**src/rtl/mem_byte_sequencer_if.sv**
```systemverilog
// ---------------------------------------------------------------------------
// mem_byte_sequencer_if
//
// Purpose:
//   Bundles the control-unit handshake (MOV/MOC, MAR/MDR side) and the
//   byte-wide RAM port of the byte sequencer into one interface.
//
// Signal summary:
//   MOV       control -> seq   memory operation valid (request)
//   RW        control -> seq   1 = read, 0 = write
//   typeData  control -> seq   00 byte, 01 halfword, 10 word, 11 illegal
//   addr      control -> seq   start byte address (MAR low byte)
//   wdata     control -> seq   write data (MDR), right-justified
//   rdata     seq -> control   assembled read data, zero-extended
//   MOC       seq -> control   memory operation complete
//   err       seq -> control   illegal access size, valid with MOC
//   mem_en    seq -> RAM       byte-cycle enable
//   mem_we    seq -> RAM       write strobe
//   mem_addr  seq -> RAM       byte address
//   mem_wd    seq -> RAM       write byte
//   mem_rd    RAM -> seq       read byte, valid the cycle after a read cycle
//
// Modports:
//   slave  - the sequencer itself
//   master - the environment (control unit plus RAM)
// ---------------------------------------------------------------------------
interface mem_byte_sequencer_if;

    logic        MOV;
    logic        RW;
    logic [1:0]  typeData;
    logic [7:0]  addr;
    logic [31:0] wdata;
    logic [31:0] rdata;
    logic        MOC;
    logic        err;
    logic        mem_en;
    logic        mem_we;
    logic [7:0]  mem_addr;
    logic [7:0]  mem_wd;
    logic [7:0]  mem_rd;

    modport slave (
        input  MOV,
        input  RW,
        input  typeData,
        input  addr,
        input  wdata,
        input  mem_rd,
        output rdata,
        output MOC,
        output err,
        output mem_en,
        output mem_we,
        output mem_addr,
        output mem_wd
    );

    modport master (
        output MOV,
        output RW,
        output typeData,
        output addr,
        output wdata,
        output mem_rd,
        input  rdata,
        input  MOC,
        input  err,
        input  mem_en,
        input  mem_we,
        input  mem_addr,
        input  mem_wd
    );

endinterface

```
**src/rtl/mem_byte_sequencer.sv**
```systemverilog
// ---------------------------------------------------------------------------
// mem_byte_sequencer
//
// Purpose:
//   Converts one byte / halfword / word request from the control unit into
//   a run of byte-serial cycles on a 256x8 RAM. Bytes are transferred
//   big-endian: the first RAM cycle (at the start address) carries the most
//   significant byte of the access. Addresses wrap modulo 256.
//
// Ports:
//   CLK  input   clock, all state changes on the rising edge
//   CLR  input   synchronous active-high reset / transaction abort
//   bus  slave   handshake and RAM signals (see mem_byte_sequencer_if)
//
// Timing from the edge that samples MOV=1 in IDLE:
//   write of N bytes : N XFER cycles, then DONE (MOC after N+1 cycles)
//   read of N bytes  : N XFER cycles, one RTAIL cycle, then DONE (N+2)
//   illegal size     : straight to DONE with err (MOC after 1 cycle)
// ---------------------------------------------------------------------------
module mem_byte_sequencer (
    input  logic                        CLK,
    input  logic                        CLR,
    mem_byte_sequencer_if.slave         bus
);

    typedef enum logic [1:0] {
        IDLE  = 2'd0,
        XFER  = 2'd1,
        RTAIL = 2'd2,
        DONE  = 2'd3
    } state_t;

    state_t      state_q,   state_d;
    logic        isRead_q,  isRead_d;
    logic        isErr_q,   isErr_d;
    logic [7:0]  addr_q,    addr_d;
    logic [31:0] wbuf_q,    wbuf_d;
    logic [23:0] rbuf_q,    rbuf_d;
    logic [2:0]  cnt_q,     cnt_d;
    logic        rdPend_q,  rdPend_d;
    logic [31:0] rdata_q,   rdata_d;

    // State register. CLR wins over everything, so an in-flight transfer is
    // dropped on the spot and the last read result is discarded as well.
    always_ff @(posedge CLK) begin
        if (CLR) begin
            state_q  <= IDLE;
            isRead_q <= 1'b0;
            isErr_q  <= 1'b0;
            addr_q   <= 8'd0;
            wbuf_q   <= 32'd0;
            rbuf_q   <= 24'd0;
            cnt_q    <= 3'd0;
            rdPend_q <= 1'b0;
            rdata_q  <= 32'd0;
        end else begin
            state_q  <= state_d;
            isRead_q <= isRead_d;
            isErr_q  <= isErr_d;
            addr_q   <= addr_d;
            wbuf_q   <= wbuf_d;
            rbuf_q   <= rbuf_d;
            cnt_q    <= cnt_d;
            rdPend_q <= rdPend_d;
            rdata_q  <= rdata_d;
        end
    end

    // Next-state logic.
    // The request is copied into local registers on the accepting edge so
    // the control unit is free to change MAR/MDR afterwards. Write data is
    // left-aligned in wbuf so the byte to send is always wbuf[31:24] and a
    // left shift by 8 moves to the next byte. Read bytes arrive one cycle
    // after their RAM cycle; rdPend marks that the previous cycle issued a
    // read, and the bytes are shifted in from the right so the first byte
    // read ends up most significant. rdata is only written on the
    // RTAIL->DONE edge so the control unit never sees a partial value.
    always_comb begin
        state_d  = state_q;
        isRead_d = isRead_q;
        isErr_d  = isErr_q;
        addr_d   = addr_q;
        wbuf_d   = wbuf_q;
        rbuf_d   = rbuf_q;
        cnt_d    = cnt_q;
        rdPend_d = 1'b0;
        rdata_d  = rdata_q;

        unique case (state_q)
            IDLE: begin
                if (bus.MOV) begin
                    isRead_d = bus.RW;
                    addr_d   = bus.addr;
                    rbuf_d   = 24'd0;
                    isErr_d  = 1'b0;
                    case (bus.typeData)
                        2'b00: begin
                            cnt_d   = 3'd1;
                            wbuf_d  = bus.wdata << 24;
                            state_d = XFER;
                        end
                        2'b01: begin
                            cnt_d   = 3'd2;
                            wbuf_d  = bus.wdata << 16;
                            state_d = XFER;
                        end
                        2'b10: begin
                            cnt_d   = 3'd4;
                            wbuf_d  = bus.wdata;
                            state_d = XFER;
                        end
                        default: begin
                            cnt_d   = 3'd0;
                            wbuf_d  = 32'd0;
                            isErr_d = 1'b1;
                            state_d = DONE;
                        end
                    endcase
                end
            end

            XFER: begin
                addr_d   = addr_q + 8'd1;
                wbuf_d   = wbuf_q << 8;
                cnt_d    = cnt_q - 3'd1;
                rdPend_d = isRead_q;
                if (rdPend_q) begin
                    rbuf_d = {rbuf_q[15:0], bus.mem_rd};
                end
                if (cnt_q == 3'd1) begin
                    state_d = isRead_q ? RTAIL : DONE;
                end
            end

            RTAIL: begin
                rdata_d = {rbuf_q, bus.mem_rd};
                state_d = DONE;
            end

            DONE: begin
                if (!bus.MOV) begin
                    isErr_d = 1'b0;
                    state_d = IDLE;
                end
            end

            default: begin
                state_d = IDLE;
            end
        endcase
    end

    // Output decode. RAM-side address and data are forced to zero outside
    // XFER so the bus is quiet when no byte cycle is in progress, and the
    // write byte is only presented on write cycles.
    always_comb begin
        bus.MOC      = (state_q == DONE);
        bus.err      = (state_q == DONE) && isErr_q;
        bus.mem_en   = (state_q == XFER);
        bus.mem_we   = (state_q == XFER) && !isRead_q;
        bus.mem_addr = 8'd0;
        bus.mem_wd   = 8'd0;
        bus.rdata    = rdata_q;
        if (state_q == XFER) begin
            bus.mem_addr = addr_q;
            if (!isRead_q) begin
                bus.mem_wd = wbuf_q[31:24];
            end
        end
    end

endmodule

```
**src/flat_wrapper.sv**
```systemverilog
// flat-port wrapper written by rule: the top's interface ports become plain ports
module mem_byte_sequencer_flat 
  (CLK, CLR, bus_MOV, bus_RW, bus_typeData, bus_addr, bus_wdata, bus_mem_rd, bus_rdata, bus_MOC, bus_err, bus_mem_en, bus_mem_we, bus_mem_addr, bus_mem_wd);
  mem_byte_sequencer_if bus_i ();
  input  logic CLK;
  input  logic CLR;
  input wire logic [$bits(bus_i.MOV)-1:0] bus_MOV;
  input wire logic [$bits(bus_i.RW)-1:0] bus_RW;
  input wire logic [$bits(bus_i.typeData)-1:0] bus_typeData;
  input wire logic [$bits(bus_i.addr)-1:0] bus_addr;
  input wire logic [$bits(bus_i.wdata)-1:0] bus_wdata;
  input wire logic [$bits(bus_i.mem_rd)-1:0] bus_mem_rd;
  output wire logic [$bits(bus_i.rdata)-1:0] bus_rdata;
  output wire logic [$bits(bus_i.MOC)-1:0] bus_MOC;
  output wire logic [$bits(bus_i.err)-1:0] bus_err;
  output wire logic [$bits(bus_i.mem_en)-1:0] bus_mem_en;
  output wire logic [$bits(bus_i.mem_we)-1:0] bus_mem_we;
  output wire logic [$bits(bus_i.mem_addr)-1:0] bus_mem_addr;
  output wire logic [$bits(bus_i.mem_wd)-1:0] bus_mem_wd;
  assign bus_i.MOV = bus_MOV;
  assign bus_i.RW = bus_RW;
  assign bus_i.typeData = bus_typeData;
  assign bus_i.addr = bus_addr;
  assign bus_i.wdata = bus_wdata;
  assign bus_i.mem_rd = bus_mem_rd;
  assign bus_rdata = bus_i.rdata;
  assign bus_MOC = bus_i.MOC;
  assign bus_err = bus_i.err;
  assign bus_mem_en = bus_i.mem_en;
  assign bus_mem_we = bus_i.mem_we;
  assign bus_mem_addr = bus_i.mem_addr;
  assign bus_mem_wd = bus_i.mem_wd;
  mem_byte_sequencer u_core (.CLK(CLK), .CLR(CLR), .bus(bus_i));
endmodule
```
**config.mk**
```make
export PLATFORM = ihp-sg13g2
export DESIGN_NAME = mem_byte_sequencer_flat
export DESIGN_NICKNAME = d
export VERILOG_FILES = /design/src/rtl/mem_byte_sequencer_if.sv /design/src/rtl/mem_byte_sequencer.sv /design/src/flat_wrapper.sv
export SDC_FILE = /design/constraint.sdc
export NUM_CORES = 1
export LEC_CHECK = 0
export ABC_AREA = 1
export BUFFER_PORTS_ARGS = -buffer_cell sg13g2_buf_2
export CAP_MARGIN = 20
export CORE_MARGIN = 22
export CORE_UTILIZATION = 42
export CTS_BUF_LIST = sg13g2_buf_8
export CTS_CLUSTER_SIZE = 6
export DETAILED_ROUTE_END_ITERATION = 6
export MAX_ROUTING_LAYER = Metal4
export PLACE_DENSITY = 0.73
export SLEW_MARGIN = 20
export SYNTH_ARGS = -nofsm -noshare
export SYNTH_HDL_FRONTEND = slang
export SYNTH_SLANG_ARGS = --single-unit
```
**constraint.sdc**
```tcl
create_clock -name CLK -period 0.99 [get_ports CLK]
set_input_delay 0.1485 -clock CLK [delete_from_list [all_inputs] [get_ports CLK]]
set_output_delay 0.1485 -clock CLK [all_outputs]
set_load 0.05 [all_outputs]
```
# Word-level counts from Yosys, hierarchy flattened
# Cells that the tools add are included.
# totals
output_inout_bits,52
memories,0
rom_bits,0
latch_bits,0
elab_cells,60
mem_bits_rw,0
in_bits,54
ff_bits,104
# op_classes
n_reduce_logical,14
n_mul,0
n_mux,24
div_mod_pow,0
n_shift,0
addsub,2
bitwise,1
eq_ne,10
order_cmp,0
# ops
cell,count
32-bit one-hot mux with 3 select lines,1
32-bit one-hot mux with 2 select lines,1
24-bit 2-to-1 mux,2
24-bit one-hot mux with 2 select lines,1
32-bit 2-to-1 mux,1
8-bit 2-to-1 mux,4
8-bit one-hot mux with 2 select lines,1
3-bit one-hot mux with 3 select lines,1
3-bit AND reduction,3
8-bit by 1-bit adder with 8-bit output (second input constant),1
2-bit 2-to-1 mux,4
2-bit one-hot mux with 4 select lines,1
2-bit == test (second input constant),3
3-bit one-hot mux with 2 select lines,1
2-bit by 1-bit == test with 1-bit output (second input constant),2
2-bit zero test,2
1-bit 2-to-1 mux,4
2-bit by 1-bit != test with 1-bit output (second input constant),2
2-bit != test (second input constant),2
2-bit AND reduction,2
2-bit nonzero test,2
3-bit by 1-bit == test with 1-bit output (second input constant),1
3-bit 2-to-1 mux,1
3-bit OR reduction,1
6 further kinds,7

# Depth between registers and ports, before layout
# Gate-level depths: netlist of the first run.
# logic_depth
depth_word,5
depth_mapped,9
mapped_depth_nobuf,7

# Worst setup path after synthesis of the first run
# OpenSTA, ideal clock, no wires.
# synth_path
kind,register to output
from,register u_core.state_q[0]
to,output bus_mem_wd[0]
path_buffers,2
path_stages_with_launch,7
setup_slack_ps,-558
arrival_time_ps,1400
required_ps,841
path_cell_list,dfrbpq_1 buf_8 nand2_2 buf_2 nor2_1 inv_1 nor2b_1
# synth_via
elab_chain_cells,2
# synth_rtl
item,line_no,rtl
"start, declared",mem_byte_sequencer.sv:33,"state_t state_q, state_d;"
"start signal, assigned",mem_byte_sequencer.sv:57,state_q <= state_d;
2-bit by 1-bit == test with 1-bit output,mem_byte_sequencer.sv:164,if (state_q == XFER) begin
8-bit 2-to-1 mux,mem_byte_sequencer.sv:164,
"end, declared",flat_wrapper.sv:19,output wire logic [$bits(bus_i.mem_wd)-1:0] bus_mem_wd;
# Every way passes these cells.

# Worst setup path in the final report of the first run
# layout_path
from,register u_core.state_q[0]
to,output bus_mem_wd[4]
# Same word-level chain as after synthesis.

==> reports/summary.txt, run 1 <==
Hold/Removal Path Class: in -> reg
Compound-Gate Fraction of Synth Area: 23.1%
number of global-route vias before repair: 5299
setup TNS: -4.30 ns
CTS root buf: buf_8
Post-DP HPWL: 16800 µm
initial DRC count: 260
final worst path period share: 113%
CTS sink cnt: 104
WL Metal2: 12200 µm
wire length on Metal3: 9320 µm
H-tree levels: 4
setup slack after layout: -0.129 ns
final WL: 22100 µm
Worst Path Required: 0.84 ns
leading cell type in the layout, fill and taps excluded: tiehi
Reg clk slew, reported paths: 0.03 ns
critical path startpoint category: flip-flop
flops & latches, synth: 104
xor/xnor share of the synthesized area: 0%
Reg area: 5100 µm²
unrepaired setup endpoints after global routing: yes
pwr dens: 1400 nW/µm²
initial antenna violation count: 0
Tapcells: 0
RePlAce Congestion: 0.682
Post-Synthesis Cells: 574
Psw: 6180 µW
most frequent cells in the layout: tiehi, buf_2, dfrbpq_1, buf_8, a21oi_1
top cell type's share of synthesized area: 53.0%
Internal: 13200 µW
area of the multi-input gates: 3920 µm²
area added between synthesis and finish: 44.1%
Achievable Freq: 0.894 GHz
Synth area leaders: dfrbpq_1, a21oi_1, o21ai_1
Max Buffers Root-to-Sink: 2
largest net degree at the start of global routing: 17
GRT overflow: 0
Arr. time, crit path: 0.97 ns
peak supply drop: 16.3 mV
Final #Nets: 944
main combinational cell family by area after synthesis: compound AO/OA/AOI/OAI gates
syn_area_per_cell: 16.8 µm²
drc violations: 0
Fin Clk Skew: 0.00528 ns
wire length of the first global-routing pass: 34200 µm
Critical Path End Type: output port
mux cell area share after synthesis: 0%
worst-margin pin slew: 0.272 ns
max-fanout violation count: 1
Seq/Total Area, Yosys: 53.0%
Sw Ratio: 31.9%
Worst slew margin: 89.1%
DIE AREA: 38200 µm²
CTS tree: built
failing checks: max-fanout violations, negative setup slack
worst hold slack: 0.0998 ns
Cell Rows: 39
share of cells above drive strength 1: 37.2%
CP max FO: 8
Crit Path Class: reg -> out
post-layout min period: 1.12 ns
starting density of the core: 43.2%
area leader, netlist: dfrbpq_1
via-per-instance ratio: 5.50
Die Y-Extent: 195 µm
count of different cell masters after synthesis: 27
I/O Buffers: 105
Slew Viols, Final: 0
simple logic cell fraction of the synthesized area: 14.4%
Place WS: -0.150 ns
Metal4 routed WL: 580 µm
final setup fails: 85
core region area: 22300 µm²
Tot Pwr: 19400 µW
Post-DRT Antenna Nets: 0
sequential share of power: 43.1%
status: finished, violations left
number of fill cells: 1147
total number of vias: 4929
Comb power frac: 45.0%
Num CTS Buffers: 17
# IOs: 106
WL/cell: 24.6 µm
die width: 195 µm
clock share of power: 11.9%
leakage power: 0.640 µW
max-cap viol count: 0
worst skew pair latency: 0.23 ns
Synth warnings: 1
# diodes: 0
Mapped Area: 9620 µm²
drt pass-1 iters: 4
Final Hold Vio Count: 0
total track usage: 10.6%
## cell type report
cell class / instances / area share [%]
sequential: 104 / 36.8
multi-input combinational: 365 / 28.3
timing repair buffer: 239 / 23.5
tie: 104 / 5.45
clock buffer: 17 / 2.89
inverter: 59 / 2.78
clock inverter: 8 / 0.314
## registers in the layout (all words and copies together), names as in the netlist
register	flops
u_core.rbuf_q	24
u_core.isErr_q	1
u_core.cnt_q	3
u_core.isRead_q	1
u_core.wbuf_q	32
u_core.rdPend_q	1
u_core.state_q	2
u_core.addr_q	8
u_core.bus.rdata	32
## power groups by stage
stage          Clock [µW]  Combinational (µW)  Sequential (µW)
5_1_grt              2520                9320             8450
4_1_cts              2370                7990             8360
6_report             2310                8710             8350
3_3_place_gp            0                6560             8360
2_1_floorplan           0                3980             8880
3_5_place_dp            0                6730             8410
## what timing repair did
action,CTS,global route
gates cloned,0,0
setup endpoints to repair,101,96
resized for setup,104,54
pin swaps,18,15
hold buffers,0,0
setup buffers,11,12
## stage by stage
step,cells,cell area (µm²),util (%)
after CTS,886,13400,60.3
after floorplan,677,10500,-
after global routing,896,13900,62.2
after global placement,849,12100,54.4
after detailed placement,850,12100,54.5
final,896,13900,62.2
## cell families (layout without fill, tap and decap cells)
| logic type | after synthesis | after routing |
|---|---|---|
| other cells | 1 | 104 |
| flops | 104 | 104 |
| simple gates | 142 | 142 |
| buf+inv | 104 | 323 |
| compound gates | 223 | 223 |
## worst paths after layout
check | slack [ns] | start | to | cells past startpoint
max reg2reg | -0.10 | u_core.state_q[0]$_SDFFE_PP0P_ | u_core.wbuf_q[10]$_SDFFE_PP0P_ | 9
min reg2reg | 0.29 | u_core.rbuf_q[22]$_SDFFE_PP0P_ | u_core.bus.rdata[30]$_SDFFE_PP0P_ | 2
min | 0.1 | bus_mem_rd[0] | u_core.bus.rdata[0]$_SDFFE_PP0P_ | 3
max | -0.13 | u_core.state_q[0]$_SDFFE_PP0P_ | bus_mem_wd[4] | 6
## worst max-delay path: stages (launching register included)
cell and delay [ns]:
dfrbpq_2 0.20, buf_8 0.07, nand2_2 0.06, nor2_2 0.10, inv_4 0.09, nor2b_2 0.10, buf_8 0.11
## synthesized netlist by cell type
library cell / instances
nor3_2: 20
nor2b_1: 13
nand2_2: 3
inv_2: 1
nand3_1: 10
nor3_1: 15
buf_2: 13
buf_1: 18
and2_1: 2
a21oi_1: 96
inv_1: 55
a22oi_1: 30
nand2b_1: 7
o21ai_1: 69
a21oi_2: 21
nand4_1: 1
buf_8: 11
buf_4: 3
a221oi_1: 3
inv_8: 2
tiehi: 1
inv_4: 1
nand2_1: 20
dfrbpq_1: 104
nor2_1: 30
nor2_2: 21
a21o_1: 4
## metal layers
layer | global-route usage (%) | part of all wire (%) | up-vias
Metal5 | - | 0 | -
Metal4 | 0.0927 | 2.6 | 0
Metal3 | 11.9 | 42 | 112
Metal2 | 19.5 | 55 | 2233
Metal1 | - | - | 2584
Power figures use the tool's default switching activity.
==> run 2, diff against run 1 <==
- PLACE_DENSITY: 0.73 -> 0.71
- clock period: 0.99 -> 1.1 ns (I/O delays scaled with it)
==> run 2 against run 1 <==
  * The run still ends with max-fanout violations, negative setup slack unresolved
  * Global-route usage shrank 0.56 points
  * Clock skew up 0.0011 ns
  * Critical path type unchanged
  * Largest power group is now registers
  * Critical path depth is 1 higher
  * Die area did not move
  * Core utilization decreased by 4.2 points
  * Register-to-register slack better by 0.07 ns
==> reports/summary.txt, run 2 (same netlist as run 1, synthesis figures left out) <==
failing checks: max-fanout violations, negative setup slack
Die Y-Extent: 195 µm
drc violations: 0
Max Buffers Root-to-Sink: 2
DIE AREA: 38200 µm²
Tot Pwr: 16100 µW
area added between synthesis and finish: 34.4%
Post-DP HPWL: 16300 µm
most frequent cells in the layout: buf_2, tiehi, dfrbpq_1, a21oi_1, o21ai_1
WL/cell: 23.6 µm
final WL: 20500 µm
Arr. time, crit path: 1.04 ns
# diodes: 0
die width: 195 µm
# IOs: 106
leakage power: 0.673 µW
Final #Nets: 917
CTS root buf: buf_8
Achievable Freq: 0.832 GHz
critical path startpoint category: flip-flop
share of cells above drive strength 1: 31.5%
core region area: 22300 µm²
max-fanout violation count: 1
final setup fails: 41
GRT overflow: 0
total number of vias: 4749
Hold/Removal Path Class: in -> reg
Final Hold Vio Count: 0
total track usage: 10.0%
via-per-instance ratio: 5.46
GR Util Metal4: 0.0695%
final worst path period share: 109%
gr busiest metal: Metal2
H-tree levels: 4
setup slack after layout: -0.102 ns
Post-DRT Antenna Nets: 0
worst-margin pin slew: 0.238 ns
Reg clk slew, reported paths: 0.04 ns
starting density of the core: 43.2%
leading cell type in the layout, fill and taps excluded: buf_2
pwr dens: 1240 nW/µm²
worst skew pair latency: 0.23 ns
CTS sink cnt: 104
Fin Clk Skew: 0.00636 ns
Worst Path Required: 0.94 ns
status: finished, violations left
Metal2 Use GR: 18.6%
Crit Path Class: reg -> out
largest net degree at the start of global routing: 17
number of global-route vias before repair: 4977
Core Util, Final: 58.0%
drt pass-1 iters: 4
post-layout min period: 1.20 ns
peak supply drop: 12.1 mV
max-cap viol count: 0
Metal3 Resource Use GR: 11.1%
Cell Rows: 39
Worst slew margin: 90.5%
Tapcells: 0
Critical Path End Type: output port
CP max FO: 8
I/O Buffers: 105
initial antenna violation count: 0
wire length of the first global-routing pass: 32400 µm
unrepaired setup endpoints after global routing: yes
RePlAce Congestion: 0.674
initial DRC count: 251
Num CTS Buffers: 17
CTS tree: built
Slew Viols, Final: 0
run 2: cell types whose count changed in the layout (fill, tap and decap cells not counted), sizes merged:
cell	previous run	this run
buf	256	229
run 2: worst paths after layout:
path                            slack, ns                                end                      startpoint  cells past startpoint
worst max-delay path                -0.10                      bus_mem_wd[2]  u_core.state_q[0]$_SDFFE_PP0P_                      7
worst min-delay path                 0.11   u_core.bus.rdata[1]$_SDFFE_PP0P_                   bus_mem_rd[1]                      3
worst max register to register      -0.03     u_core.rbuf_q[23]$_SDFFE_PP0P_  u_core.state_q[0]$_SDFFE_PP0P_                     11
worst min register to register       0.29  u_core.bus.rdata[24]$_SDFFE_PP0P_  u_core.rbuf_q[16]$_SDFFE_PP0P_                      2
run 2: worst max-delay path, cell delays in order (launching register included):
cell	delay, ns
dfrbpq_2	0.20
buf_8	0.07
nand2_2	0.06
buf_2	0.09
nor2_2	0.08
inv_4	0.08
nor2b_2	0.10
buf_8	0.11
run 2: final cells by class:
cell class | instances | area, µm²
multi-input combinational | 365 | 3710
tie | 104 | 755
timing repair buffer | 212 | 2560
inverter | 59 | 365
sequential | 104 | 5100
clock inverter | 8 | 43.5
clock buffer | 17 | 401
fill | 1215 | 9360
run 2: report_power, final:
group | total (µW) | switching, µW | internal, µW
combinational | 6440 | 3630 | 2810
sequential | 7530 | 560 | 6970
clock | 2090 | 938 | 1150
total | 16100 | 5130 | 10900
run 2: through the flow:
step	hold WS (ns)	worst slack (ns)	setup TNS, ns	cell area, µm²	std cells
after global placement	0.283	0.0246	0	11700	826
final	0.113	-0.102	-1.09	12900	869
after detailed placement	0.287	-0.0495	-0.394	11700	826
after CTS	0.101	-0.103	-1.37	12700	861
after global routing	0.0950	-0.187	-6.35	12900	869
after floorplan	0.265	-0.0281	-0.240	10400	677
run 2: what timing repair did:
| action | 4_1_cts | 5_1_grt |
|---|---|---|
| hold endpoints to repair | 0 | 0 |
| pin swaps | 3 | 6 |
| cloned | 0 | 0 |
| gates resized for setup | 70 | 24 |
| hold buffers | 0 | 0 |
| setup buffers | 10 | 9 |
| endpoints found under the setup margin | 44 | 99 |
run 2: routing by layer:
metal / up-vias / wire [µm]
Metal5: - / 0
Metal4: 0 / 492
Metal3: 108 / 8570
Metal2: 2106 / 11500
Metal1: 2535 / -
